[src/rtl/jk_pkg.sv]
// Shared encodings and next-state function for the JK command sequencer.
// jk_next() is used by the checker and matches the behaviour of jk_ff.
package jk_pkg;

  typedef enum logic [1:0] {
    OP_HOLD   = 2'b00,
    OP_CLEAR  = 2'b01,
    OP_SET    = 2'b10,
    OP_TOGGLE = 2'b11
  } op_t;

  typedef enum logic {
    ST_IDLE = 1'b0,
    ST_RUN  = 1'b1
  } state_t;

  function automatic logic jk_next(input logic q, input logic j, input logic k);
    case ({j, k})
      2'b00:   return q;
      2'b01:   return 1'b0;
      2'b10:   return 1'b1;
      default: return ~q;
    endcase
  endfunction

endpackage

[src/rtl/jk_cmd_fifo.sv]
// Synchronous command FIFO. Read data is shown combinationally from the head entry.
// The pointers carry an extra wrap bit so that full and empty can be told apart.
module jk_cmd_fifo #(
  parameter int DEPTH = 4,
  parameter int W     = 10
) (
  input  logic         clk,
  input  logic         reset,
  input  logic         push,
  input  logic         pop,
  input  logic [W-1:0] din,
  output logic [W-1:0] dout,
  output logic         full,
  output logic         empty
);

  localparam int AW = $clog2(DEPTH);

  logic [AW:0]  wr_ptr;
  logic [AW:0]  rd_ptr;
  logic [W-1:0] mem [DEPTH];

  assign empty = (wr_ptr == rd_ptr);
  assign full  = (wr_ptr[AW] != rd_ptr[AW]) && (wr_ptr[AW-1:0] == rd_ptr[AW-1:0]);
  assign dout  = mem[rd_ptr[AW-1:0]];

  always_ff @(posedge clk) begin
    if (reset) begin
      wr_ptr <= '0;
      rd_ptr <= '0;
    end else begin
      if (push && !full) wr_ptr <= wr_ptr + 1'b1;
      if (pop && !empty) rd_ptr <= rd_ptr + 1'b1;
    end
  end

  // Storage holds data only and is never reset.
  always_ff @(posedge clk) begin
    if (push && !full) mem[wr_ptr[AW-1:0]] <= din;
  end

endmodule

[src/rtl/jk_cmd_sequencer.sv]
// Drives j/k from queued JK commands and checks the fed-back q against a shadow flip-flop.
// Every command is driven for cnt+1 cycles, and commands follow one another with no HOLD bubble.
module jk_cmd_sequencer
  import jk_pkg::*;
#(
  parameter int DEPTH = 4,
  parameter int CNT_W = 8
) (
  input  logic             clk,
  input  logic             reset,
  input  logic             cmd_valid_i,
  output logic             cmd_ready_o,
  input  logic [1:0]       cmd_op_i,
  input  logic [CNT_W-1:0] cmd_cnt_i,
  output logic             j_o,
  output logic             k_o,
  input  logic             q_i,
  output logic             busy_o,
  output logic             done_o,
  output logic             err_o,
  output logic [7:0]       err_cnt_o
);

  localparam int FW = 2 + CNT_W;

  logic             fifo_full;
  logic             fifo_empty;
  logic             push;
  logic             pop;
  logic [FW-1:0]    fifo_dout;
  logic [1:0]       head_op;
  logic [CNT_W-1:0] head_cnt;

  state_t           state;
  state_t           state_nxt;
  logic [CNT_W-1:0] rem;
  logic [CNT_W-1:0] rem_nxt;
  logic             j_nxt;
  logic             k_nxt;
  logic             done_nxt;
  logic             exp_q;
  logic             synced;

  assign push        = cmd_valid_i && !fifo_full;
  assign cmd_ready_o = !fifo_full;
  assign busy_o      = (state == ST_RUN) || !fifo_empty;
  assign head_op     = fifo_dout[FW-1:CNT_W];
  assign head_cnt    = fifo_dout[CNT_W-1:0];

  jk_cmd_fifo #(.DEPTH(DEPTH), .W(FW)) u_fifo (
    .clk   (clk),
    .reset (reset),
    .push  (push),
    .pop   (pop),
    .din   ({cmd_op_i, cmd_cnt_i}),
    .dout  (fifo_dout),
    .full  (fifo_full),
    .empty (fifo_empty)
  );

  always_comb begin
    state_nxt = state;
    rem_nxt   = rem;
    j_nxt     = j_o;
    k_nxt     = k_o;
    pop       = 1'b0;
    done_nxt  = 1'b0;
    case (state)
      ST_IDLE: begin
        j_nxt = 1'b0;
        k_nxt = 1'b0;
        if (!fifo_empty) begin
          pop            = 1'b1;
          {j_nxt, k_nxt} = head_op;
          rem_nxt        = head_cnt;
          state_nxt      = ST_RUN;
        end
      end
      default: begin
        if (rem == '0) begin
          done_nxt = 1'b1;
          // On the last drive cycle the next command is loaded directly, so no HOLD cycle is inserted.
          if (!fifo_empty) begin
            pop            = 1'b1;
            {j_nxt, k_nxt} = head_op;
            rem_nxt        = head_cnt;
          end else begin
            j_nxt     = 1'b0;
            k_nxt     = 1'b0;
            state_nxt = ST_IDLE;
          end
        end else begin
          rem_nxt = rem - 1'b1;
        end
      end
    endcase
  end

  always_ff @(posedge clk) begin
    if (reset) begin
      state     <= ST_IDLE;
      j_o       <= 1'b0;
      k_o       <= 1'b0;
      done_o    <= 1'b0;
      exp_q     <= 1'b0;
      synced    <= 1'b0;
      err_o     <= 1'b0;
      err_cnt_o <= '0;
    end else begin
      state  <= state_nxt;
      j_o    <= j_nxt;
      k_o    <= k_nxt;
      done_o <= done_nxt;
      // The shadow model samples j/k at the same edge as jk_ff does.
      exp_q  <= jk_next(exp_q, j_o, k_o);
      synced <= synced | (j_o ^ k_o);
      err_o  <= synced && (q_i != exp_q);
      if (err_o && (err_cnt_o != 8'hFF)) err_cnt_o <= err_cnt_o + 1'b1;
    end
  end

  // The remaining-count register is only read in RUN, after it has been loaded.
  always_ff @(posedge clk) begin
    rem <= rem_nxt;
  end

endmodule

[config.mk]
export PLATFORM = ihp-sg13g2
export DESIGN_NAME = jk_cmd_sequencer
export DESIGN_NICKNAME = d
export VERILOG_FILES = /design/src/rtl/jk_pkg.sv /design/src/rtl/jk_cmd_fifo.sv /design/src/rtl/jk_cmd_sequencer.sv
export SDC_FILE = /design/constraint.sdc
export NUM_CORES = 1
export LEC_CHECK = 0
export BUFFER_PORTS_ARGS = -buffer_cell sg13g2_buf_2
export CAP_MARGIN = 30
export CELL_PAD_IN_SITES_DETAIL_PLACEMENT = 1
export CELL_PAD_IN_SITES_GLOBAL_PLACEMENT = 1
export CORE_ASPECT_RATIO = 1.4
export CORE_MARGIN = 20
export CORE_UTILIZATION = 51
export CTS_BUF_LIST = sg13g2_buf_8
export DETAILED_ROUTE_END_ITERATION = 10
export PLACE_DENSITY_LB_ADDON = 0.1
export SLEW_MARGIN = 40
export SYNTH_ARGS = -nofsm -noshare
export SYNTH_HDL_FRONTEND = slang
export SYNTH_SLANG_ARGS = --single-unit
[constraint.sdc]
create_clock -name clk -period 1.35 [get_ports clk]
set_input_delay 0.135 -clock clk [delete_from_list [all_inputs] [get_ports clk]]
set_output_delay 0.135 -clock clk [all_outputs]
set_load 0.005 [all_outputs]
==> key figures, run 1 <==
Outcome
  • Outcome: finished, violations left
  • Failing checks: fanout limit

Clock network
  • CTS sink cnt: 71
  • Clk root buf: buf_8
  • CTS tree: built
  • CTS Hold Buffers Added: 0
  • Max Root-Sink Buffers: 2
  • Cts bufs inserted: 17
  • Clk slew on worst S/H paths: 0.03 ns
  • H-tree levels: 4
  • Worst skew pair latency: 0.23 ns

Die
  • Die Wd: 132.1 um
  • Tap cells: 0
  • Core Footprint: 11440 um2
  • Die area: 22320 um2
  • IO Count: 28
  • FP Rows: 33
  • Die Y: 169.0 um
  • Initial Util: 0.5297

Pwr
  • Peak supply drop: 8.254 mV
  • Pleak: 259.6 nW
  • Overall power: 6.848 mW
  • Power Dens Cells: 934.7 nW/um2

Worst setup path
  • Max incr delay on CP: 0.20 ns
  • Critical Path RT: 1.22 ns
  • Worst setup SP type: flip-flop
  • Crit path cell chain: buf_1, xor2_1, nor4_1, buf_2, inv_1, buf_2
  • Worst path slowest cell: dfrbpq_1
  • Crit path top cell by count: buf_2
  • Worst-path maximum fanout: 6
  • Cell depth of the worst flop-to-flop path: 7
  • Worst Setup Path Type: flip-flop to output port
  • WP data arrival: 1.13 ns
  • CP endpoint kind: output port

Route
  • DRC Markers: 0
  • Top Layer Used: Metal4
  • Metal4 wire length: 89 um
  • Via count: 2243
  • Detail Route Antenna Nets: 0
  • Mean routed wirelength per cell: 25.11 um
  • DRT iter0 DRCs: 74
  • DRT Metal2 WL: 6.232 mm
  • Metal3 Routed Length: 3.949 mm
  • Final WL: 10.27 mm
  • Via density per instance: 5.484
  • Drt first pass iters: 4

Synthesis
  • Post-synthesis average cell area: 22.27 um2
  • Mapped Cells: 272
  • FF+latch count, synth: 71
  • Sequential area share after synthesis: 0.5741
  • Yosys warnings: 1
  • Synth cell types: 34
  • Synth Cell Area: 6058 um2

Layout
  • Most frequent cells in the layout: 71 x dfrbpq_1, 71 x tiehi, 40 x mux2_1
  • Diodes inserted: 0
  • Area Overhead vs Synth: 20.93%
  • Fill cells: 694
  • Design Area, Final: 7327 um2
  • Fraction of layout cells with a size suffix above 1: 0.1345
  • Final net count: 416

Place
  • Port buffer count: 27
  • Placed instance area: 6860 um2
  • DPL Wire Length: 7.834 mm
  • Gpl congestion: 0.4805

STA
  • Max-fanout violation count: 1
  • Slew headroom: 0.8963
  • Fmax achieved: 789.8 MHz
  • RSZ-0062 raised after global routing: false
  • Setup violators final: 0
  • Tcrit/Tclk final: 0.9379
  • Worst-Margin Slew: 0.2601 ns
  • Clk_skew: 0.002743 ns
  • Final Hold Fails: 0
  • TNS Setup: 0 ns
  • Final Max Slew Viols: 0
  • Min Clock Period, post-route: 1.266 ns

Min path
  • Hold Crit Class: input pin to flip-flop
  • Hold Path Cell Cnt: 2

Run
  • Max Cap Viol: 0

GRT
  • Global-route wire length before repair: 16.63 mm
  • Initial antenna violation count: 0
  • Vias in the first global route: 2521
  • Global Route Usage Sum: 0.06794
  • Remaining Overflow, GRT: 0
  • Largest net degree at the start of global routing: 17
-- cells in the mapped netlist --
| master | count | area, um2 |
|---|---|---|
| xor2_1 | 7 | 101.6 |
| inv_1 | 10 | 54.43 |
| a221oi_1 | 2 | 29.03 |
| nor3_1 | 8 | 72.58 |
| mux2_2 | 1 | 19.96 |
| mux2_1 | 40 | 725.8 |
| mux4_1 | 10 | 381.0 |
| and4_1 | 2 | 29.03 |
| nand4_1 | 3 | 32.66 |
| nand2_1 | 18 | 130.6 |
| nor2b_1 | 2 | 18.14 |
| and2_1 | 1 | 9.072 |
| buf_1 | 4 | 29.03 |
| dfrbpq_1 | 71 | 3478 |
| or2_1 | 4 | 36.29 |
| nor3_2 | 1 | 16.33 |
| buf_2 | 3 | 27.22 |
| and3_1 | 2 | 25.40 |
| a22oi_1 | 3 | 32.55 |
| nor4_2 | 2 | 43.55 |
| nand3b_1 | 1 | 12.70 |
| a21oi_1 | 17 | 154.2 |
| nor2_1 | 20 | 145.2 |
| tiehi | 1 | 7.258 |
| nand2b_1 | 5 | 45.36 |
| xnor2_1 | 7 | 101.6 |
| nor4_1 | 1 | 10.89 |
| buf_8 | 2 | 47.17 |
| nor2_2 | 1 | 10.89 |
| or3_1 | 1 | 12.70 |
| a21o_1 | 2 | 25.40 |
| nand3_1 | 3 | 27.22 |
| o21ai_1 | 15 | 136.1 |
| buf_4 | 2 | 29.03 |
-- final timing paths --
| kind | slack (ns) | endpoint | startpoint |
|---|---|---|---|
| worst max-delay path | 0.08 | busy_o | u_fifo.wr_ptr[1]$_SDFFE_PP0P_ |
| worst min-delay path | 0.08 | synced$_SDFF_PP0_ | reset |
| worst max register to register | 0.10 | u_fifo.mem[1][2]$_DFFE_PP_ | u_fifo.rd_ptr[2]$_SDFFE_PP0P_ |
| worst min register to register | 0.28 | err_o$_SDFF_PP0_ | synced$_SDFF_PP0_ |
-- metrics by stage --
stage	setup slack (ns)	std cells	util	hold slack, ns
after floorplan	0.2299	342	-	0.2519
after global placement	0.1359	381	0.5999	0.2678
after detailed placement	0.07671	381	0.5999	0.2743
after CTS	0.03212	407	0.6392	0.07623
after global routing	0.001015	409	0.6406	0.08523
final	0.08386	409	0.6406	0.08056
-- sequential cells by signal, summed over array words and instances (netlist names), named ones only --
signal         cells
exp_q              1
rem                8
state              1
err_cnt_o          8
err_o              1
synced             1
u_fifo.rd_ptr      3
j_o                1
u_fifo.wr_ptr      3
k_o                1
u_fifo.mem        40
done_o             1
-- cells by family after synthesis --
kind of cell | Yosys count | synth area share
other | 1 | 0.001198
buffers and inverters | 21 | 0.03085
XOR/XNOR | 14 | 0.03354
AO/OA/AOI/OAI | 39 | 0.06228
multiplexers | 51 | 0.1860
AND/OR/NAND/NOR | 75 | 0.1120
flip-flops | 71 | 0.5741
-- routing by layer --
layer / track usage / up-vias
Metal5: 0 / -
Metal4: 0 / 0
Metal3: 0.09187 / 20
Metal2: 0.1932 / 990
Metal1: - / 1233
-- timing repair --
item	in CTS	in global routing
setup endpoints to repair	0	5
setup buffers	0	2
hold endpoints to repair	0	0
resized for setup	0	1
-- area by class of cell --
class,instances,area [um2],share of cell area
Multi-Input combinational cell,179,2386,0.3257
Clock inverter,9,48.99,0.006686
Tie cell,71,515.3,0.07033
Timing Repair Buffer,52,442.7,0.06043
Inverter,10,54.43,0.007429
Clock buffer,17,401.0,0.05473
Sequential cell,71,3478,0.4747
-- worst max-delay path, delay by kind of cell, from the launching register on --
kind	cells	cell delay, ns
AND/OR/NAND/NOR	1	0.17
buffers and inverters	4	0.41
XOR/XNOR	1	0.13
flip-flops	1	0.20
-- report_power, final --
group | switching [mW] | internal (mW) | total, mW
clock network | 0.580 | 0.934 | 1.51
registers | 0.284 | 3.62 | 3.91
logic | 0.635 | 0.790 | 1.42
total | 1.50 | 5.35 | 6.85
Note: power is estimated with default switching activity, not from simulation.
==> run 2, diff against run 1 <==
--- a/config.mk
+++ b/config.mk
@@ -15,6 +15,7 @@
 export CTS_BUF_LIST = sg13g2_buf_8
 export DETAILED_ROUTE_END_ITERATION = 10
 export PLACE_DENSITY_LB_ADDON = 0.1
+export RECOVER_POWER = 100
 export SLEW_MARGIN = 40
 export SYNTH_ARGS = -nofsm -noshare
 export SYNTH_HDL_FRONTEND = slang
==> run 2 against run 1 <==
- the flow still finishes with violations (fanout limit)
- die area unchanged
- core utilization shrank 0.33 points
- non-clock buffer count did not move
- sequential power hardly changed
- clock power about the same
- clock skew grew 0.00055 ns
- cell count stayed put
- hold slack got worse by 0.0014 ns
- sequential cell count unchanged
- setup slack got worse by 0.0019 ns
- register-to-register slack is essentially flat
- total power shrank 0.32%
- largest cell class unchanged
- highest routed layer unchanged
==> key figures, run 2 (synthesis results as in run 1) <==
Route
  • Drt first pass iters: 6
  • DRT iter0 DRCs: 63
  • Detail Route Antenna Nets: 0
  • DRC Markers: 0
  • Via count: 2256
  • Final WL: 10.22 mm
  • Mean routed wirelength per cell: 24.99 um
  • Via density per instance: 5.516

Worst setup path
  • CP endpoint kind: output port
  • Worst-path maximum fanout: 6
  • Crit path top cell by count: buf_2
  • Worst Setup Path Type: flip-flop to output port
  • Critical Path RT: 1.22 ns
  • WP data arrival: 1.13 ns
  • Crit path cell chain: buf_1, xor2_1, nor4_1, buf_2, inv_1, buf_2
  • Kind of cell adding the most delay to the critical path: buffers and inverters
  • Worst setup SP type: flip-flop
  • Max incr delay on CP: 0.19 ns
  • Worst path slowest cell: dfrbpq_1
  • CP bufs+invs: 4

GRT
  • Global-route wire length before repair: 16.63 mm
  • Remaining Overflow, GRT: 0
  • Initial antenna violation count: 0
  • Global Route Usage Sum: 0.06794
  • Largest net degree at the start of global routing: 17
  • Vias in the first global route: 2521

Layout
  • Fill cells: 696
  • Most frequent cells in the layout: 71 x dfrbpq_1, 71 x tiehi, 40 x mux2_1
  • Area Overhead vs Synth: 20.31%
  • Final net count: 416
  • Fraction of layout cells with a size suffix above 1: 0.09780
  • Finished Layout Cells: 409
  • Diodes inserted: 0
  • Max FFs per register: 40

STA
  • Final Max Slew Viols: 0
  • Slew headroom: 0.8981
  • Fmax achieved: 788.6 MHz
  • Tcrit/Tclk final: 0.9393
  • Final Hold Fails: 0
  • Clk_skew: 0.003295 ns
  • Setup violators final: 0
  • TNS Setup: 0 ns
  • Worst-Margin Slew: 0.2556 ns
  • Max-fanout violation count: 1
  • RSZ-0062 raised after global routing: false
  • Min Clock Period, post-route: 1.268 ns

Clock network
  • CTS sink cnt: 71
  • Clk root buf: buf_8
  • Max Root-Sink Buffers: 2
  • Worst skew pair latency: 0.23 ns
  • Cts bufs inserted: 17
  • H-tree levels: 4
  • CTS Hold Buffers Added: 0
  • CTS tree: built
  • Clk slew on worst S/H paths: 0.03 ns

Pwr
  • Clk pwr share: 0.222
  • Pleak: 261.5 nW
  • Peak supply drop: 5.997 mV
  • Power Dens Cells: 936.5 nW/um2
  • Logic pwr share: 0.207
  • Cell Int Power: 5.339 mW
  • Switch Pwr: 1.486 mW
  • Share of power burned in registers: 0.571
  • Switching Fraction: 0.2177
  • Overall power: 6.826 mW

Place
  • Dpl cells: 381
  • DPL Wire Length: 7.834 mm
  • Port buffer count: 27
  • Gpl congestion: 0.4805

Die
  • Core Footprint: 11440 um2
  • Die Wd: 132.1 um
  • Die area: 22320 um2
  • Die Y: 169.0 um
  • IO Count: 28
  • FP Rows: 33
  • Initial Util: 0.5297
  • Tap cells: 0

Outcome
  • Failing checks: fanout limit
  • Outcome: finished, violations left

Run
  • Max Cap Viol: 0

Min path
  • Hold Crit Class: input pin to flip-flop
run 2: cell count changes in the layout (fill, tap and decap cells not counted):
cell and change:
buf_1 +13, buf_2 -13, nor2_1 +1, nor2_2 -1, nor4_1 +1, nor4_2 -1
run 2: final cells by class:
type | count | area (um2) | share of cell area
tie cells | 71 | 515.3 | 0.07070
clock buffers | 17 | 401.0 | 0.05502
flip-flops and latches | 71 | 3478 | 0.4772
inverters | 10 | 54.43 | 0.007468
repair buffers | 52 | 419.1 | 0.05751
multi-input cells | 179 | 2371 | 0.3254
clock inverters | 9 | 48.99 | 0.006721
run 2: worst paths after layout:
kind	from	end	slack (ns)	depth (start not counted)
worst max-delay path	u_fifo.wr_ptr[1]$_SDFFE_PP0P_	busy_o	0.08	6
worst min-delay path	reset	synced$_SDFF_PP0_	0.08	2
worst max register to register	u_fifo.rd_ptr[2]$_SDFFE_PP0P_	u_fifo.mem[1][2]$_DFFE_PP_	0.11	7
worst min register to register	synced$_SDFF_PP0_	err_o$_SDFF_PP0_	0.28	2
run 2: what timing repair did:
item / 4_1_cts / 5_1_grt
setup buffers: 0 / 2
resized for setup: 0 / 1
endpoints found under the setup margin: 0 / 5
run 2: per-stage QoR:
stage	hold slack [ns]	area [um2]	setup WS, ns	util
floorplan	0.2519	6566	0.2299	-
global placement	0.2678	6860	0.1359	0.5999
detailed placement	0.2743	6860	0.07671	0.5999
CTS	0.07623	7310	0.03212	0.6392
global route	0.08523	7288	0.003534	0.6373
finish	0.07921	7288	0.08201	0.6373
run 2: routing by layer:
layer / wire length (um) / vias to the layer above / GRT usage
Metal2: 6129 / 1004 / 0.1932
Metal4: 133 / 0 / 0
Metal5: 0 / - / 0
Metal3: 3958 / 22 / 0.09187
Metal1: - / 1230 / -
run 2: power groups by stage:
stage / clock, mW / combinational [mW] / sequential, mW
floorplan: 0 / 1.17 / 3.81
global placement: 0 / 1.37 / 3.93
detailed placement: 0 / 1.42 / 3.94
CTS: 1.55 / 1.43 / 3.92
global route: 1.62 / 1.57 / 3.96
finish: 1.52 / 1.41 / 3.90
==> run 3, diff against run 2 <==
--- a/config.mk
+++ b/config.mk
@@ -5,7 +5,7 @@
 export SDC_FILE = /design/constraint.sdc
 export NUM_CORES = 1
 export LEC_CHECK = 0
-export BUFFER_PORTS_ARGS = -buffer_cell sg13g2_buf_2
+export BUFFER_PORTS_ARGS = -buffer_cell sg13g2_buf_1
 export CAP_MARGIN = 30
 export CELL_PAD_IN_SITES_DETAIL_PLACEMENT = 1
 export CELL_PAD_IN_SITES_GLOBAL_PLACEMENT = 1
@@ -19,4 +19,5 @@
 export SLEW_MARGIN = 40
 export SYNTH_ARGS = -nofsm -noshare
 export SYNTH_HDL_FRONTEND = slang
+export SYNTH_HIERARCHICAL = 1
 export SYNTH_SLANG_ARGS = --single-unit
==> run 3 against run 2 <==
- the flow still finishes with violations (fanout limit)
- highest routed layer unchanged
- largest power group unchanged
- critical endpoint is now u_fifo/mem[2][9]$_DFFE_PP_
- critical path type is now flip-flop to flip-flop
- global-route usage increased by 0.059 points
- sequential cell count did not move
- first-iteration DRC count rose by 46%
==> key figures, run 3 <==
Die
  • Initial Util: 0.5356
  • Die Wd: 133.1 um
  • Core Footprint: 11560 um2
  • FP Rows: 33
  • Die area: 22670 um2
  • Die Y: 170.3 um
  • IO Count: 28
  • Tap cells: 0

Worst setup path
  • Crit path cell chain: xor2_1, nor3_2, nor2b_2, inv_2, nor4_2, buf_2, buf_8, mux2_1
  • Worst path slowest cell: dfrbpq_1
  • CP endpoint kind: flip-flop
  • Worst-path maximum fanout: 7
  • Critical Path RT: 1.45 ns
  • Max incr delay on CP: 0.19 ns
  • WP data arrival: 1.36 ns
  • Worst setup SP type: flip-flop
  • Worst Setup Path Type: flip-flop to flip-flop

Layout
  • Area Overhead vs Synth: 21.64%
  • Final net count: 432
  • Most frequent cells in the layout: 71 x dfrbpq_1, 71 x tiehi, 53 x buf_1
  • Fraction of layout cells with a size suffix above 1: 0.09412
  • Max FFs per register: 40
  • Diodes inserted: 0

Route
  • Drt first pass iters: 4
  • DRT iter0 DRCs: 92
  • Via count: 2447
  • Metal4 wire length: 136 um
  • Metal3 Routed Length: 3.970 mm
  • DRT Metal2 WL: 6.499 mm
  • Via density per instance: 5.758
  • Final WL: 10.61 mm
  • DRC Markers: 0
  • Mean routed wirelength per cell: 24.95 um
  • Detail Route Antenna Nets: 0

Synthesis
  • Most instantiated cells after synthesis: 71 x dfrbpq_1, 41 x mux2_1, 23 x a21oi_1, 17 x o21ai_1, 12 x nor2_1
  • Main area contributors after synthesis: dfrbpq_1 56%, mux2_1 12%, mux4_1 6.2%
  • Largest area contributor in the netlist: dfrbpq_1
  • Post-synthesis average cell area: 22.10 um2
  • Synth cell types: 32
  • Synth Cell Area: 6189 um2
  • Sequential area share after synthesis: 0.5620
  • Top_reg_cell synth: dfrbpq_1
  • Count leader, synth: dfrbpq_1
  • FF+latch count, synth: 71
  • Top cell type's share of synthesized area: 0.5620
  • Yosys warnings: 4
  • Mapped Cells: 280

Pwr
  • Pleak: 251.7 nW
  • Power Dens Cells: 823.7 nW/um2
  • Peak supply drop: 4.706 mV
  • Overall power: 6.201 mW

Clock network
  • Cts bufs inserted: 17
  • Clk slew on worst S/H paths: 0.03 ns
  • Max Root-Sink Buffers: 2
  • CTS Hold Buffers Added: 0
  • CTS tree: built
  • Clk root buf: buf_8
  • CTS sink cnt: 71
  • Worst skew pair latency: 0.22 ns
  • H-tree levels: 4

Outcome
  • Outcome: finished, violations left
  • Failing checks: fanout limit

STA
  • Slew headroom: 0.8832
  • Max-fanout violation count: 1
  • Fmax achieved: 794.8 MHz
  • Min Clock Period, post-route: 1.258 ns
  • Worst-Margin Slew: 0.2930 ns
  • Setup violators final: 0
  • TNS Setup: 0 ns
  • Tcrit/Tclk final: 0.9320
  • Final Hold Fails: 0
  • Final Max Slew Viols: 0
  • Clk_skew: 0.005370 ns
  • Worst hold slack: 0.09784 ns
  • Worst setup margin: 0.09176 ns

Place
  • DPL Wire Length: 7.974 mm
  • Pre-CTS setup slack: 0.008006 ns
  • Port buffer count: 27
  • Gpl congestion: 0.4731

GRT
  • Global-route wire length before repair: 16.97 mm
  • Global Route Usage Sum: 0.06853
  • Remaining Overflow, GRT: 0
  • Vias in the first global route: 2619
  • Largest net degree at the start of global routing: 17
  • Initial antenna violation count: 0

Min path
  • Hold Crit Class: input pin to flip-flop

Run
  • Max Cap Viol: 0
run 3: cell type report:
| type | instances | area [um2] |
|---|---|---|
| timing repair buffer | 62 | 515.3 |
| fill | 702 | 4028 |
| tie | 71 | 515.3 |
| inverter | 10 | 56.25 |
| clock inverter | 9 | 48.99 |
| clock buffer | 17 | 401.0 |
| multi-input combinational | 185 | 2513 |
| sequential | 71 | 3478 |
run 3: worst paths after layout:
check,start,endpoint,slack (ns),cells past startpoint
hold / removal,q_i,err_o$_SDFF_PP0_,0.1,3
setup reg to reg,u_fifo/wr_ptr[0]$_SDFFE_PP0P_,u_fifo/mem[2][9]$_DFFE_PP_,0.09,8
setup / recovery,u_fifo/wr_ptr[0]$_SDFFE_PP0P_,u_fifo/mem[2][9]$_DFFE_PP_,0.09,8
hold reg to reg,synced$_SDFF_PP0_,err_o$_SDFF_PP0_,0.28,2
run 3: cells by family after synthesis:
logic type | share of synthesized area
compound gates | 0.06945
simple gates | 0.1252
xor+xnor | 0.02111
buf+inv | 0.03489
mux | 0.1850
flops | 0.5620
other cells | 0.002345
run 3: routing by layer:
metal / up-vias / share of wire / GRT usage
Metal1: 1295 / - / -
Metal2: 1121 / 0.61 / 0.1977
Metal3: 31 / 0.37 / 0.09051
Metal4: 0 / 0.013 / 0
Metal5: - / 0 / 0
run 3: where the power goes:
group	internal, mW	total (mW)	switching [mW]
Clock	0.935	1.53	0.591
Combinational	0.512	0.961	0.449
Sequential	3.50	3.71	0.215
run 3: through the flow:
step / area (um2) / utilization / cells
2_1_floorplan: 6690 / - / 349
3_3_place_gp: 6996 / 0.6054 / 394
3_5_place_dp: 6996 / 0.6054 / 394
4_1_cts: 7448 / 0.6445 / 420
5_1_grt: 7528 / 0.6514 / 425
6_report: 7528 / 0.6514 / 425
run 3: critical path, delay by kind of cell, from the launching register on:
kind,cells,cell delay (ns)
and+or+nand+nor,3,0.31
buffers and inverters,3,0.31
muxes,1,0.15
xor gates and xnor gates,1,0.17
DFF,1,0.19
run 3: timing repair:
action	in CTS	in global routing
setup endpoints to repair	2	37
gates resized for setup	1	8
gates cloned	0	0
setup buffers	0	5
endpoints found under the hold margin	0	0
pin swaps	0	3
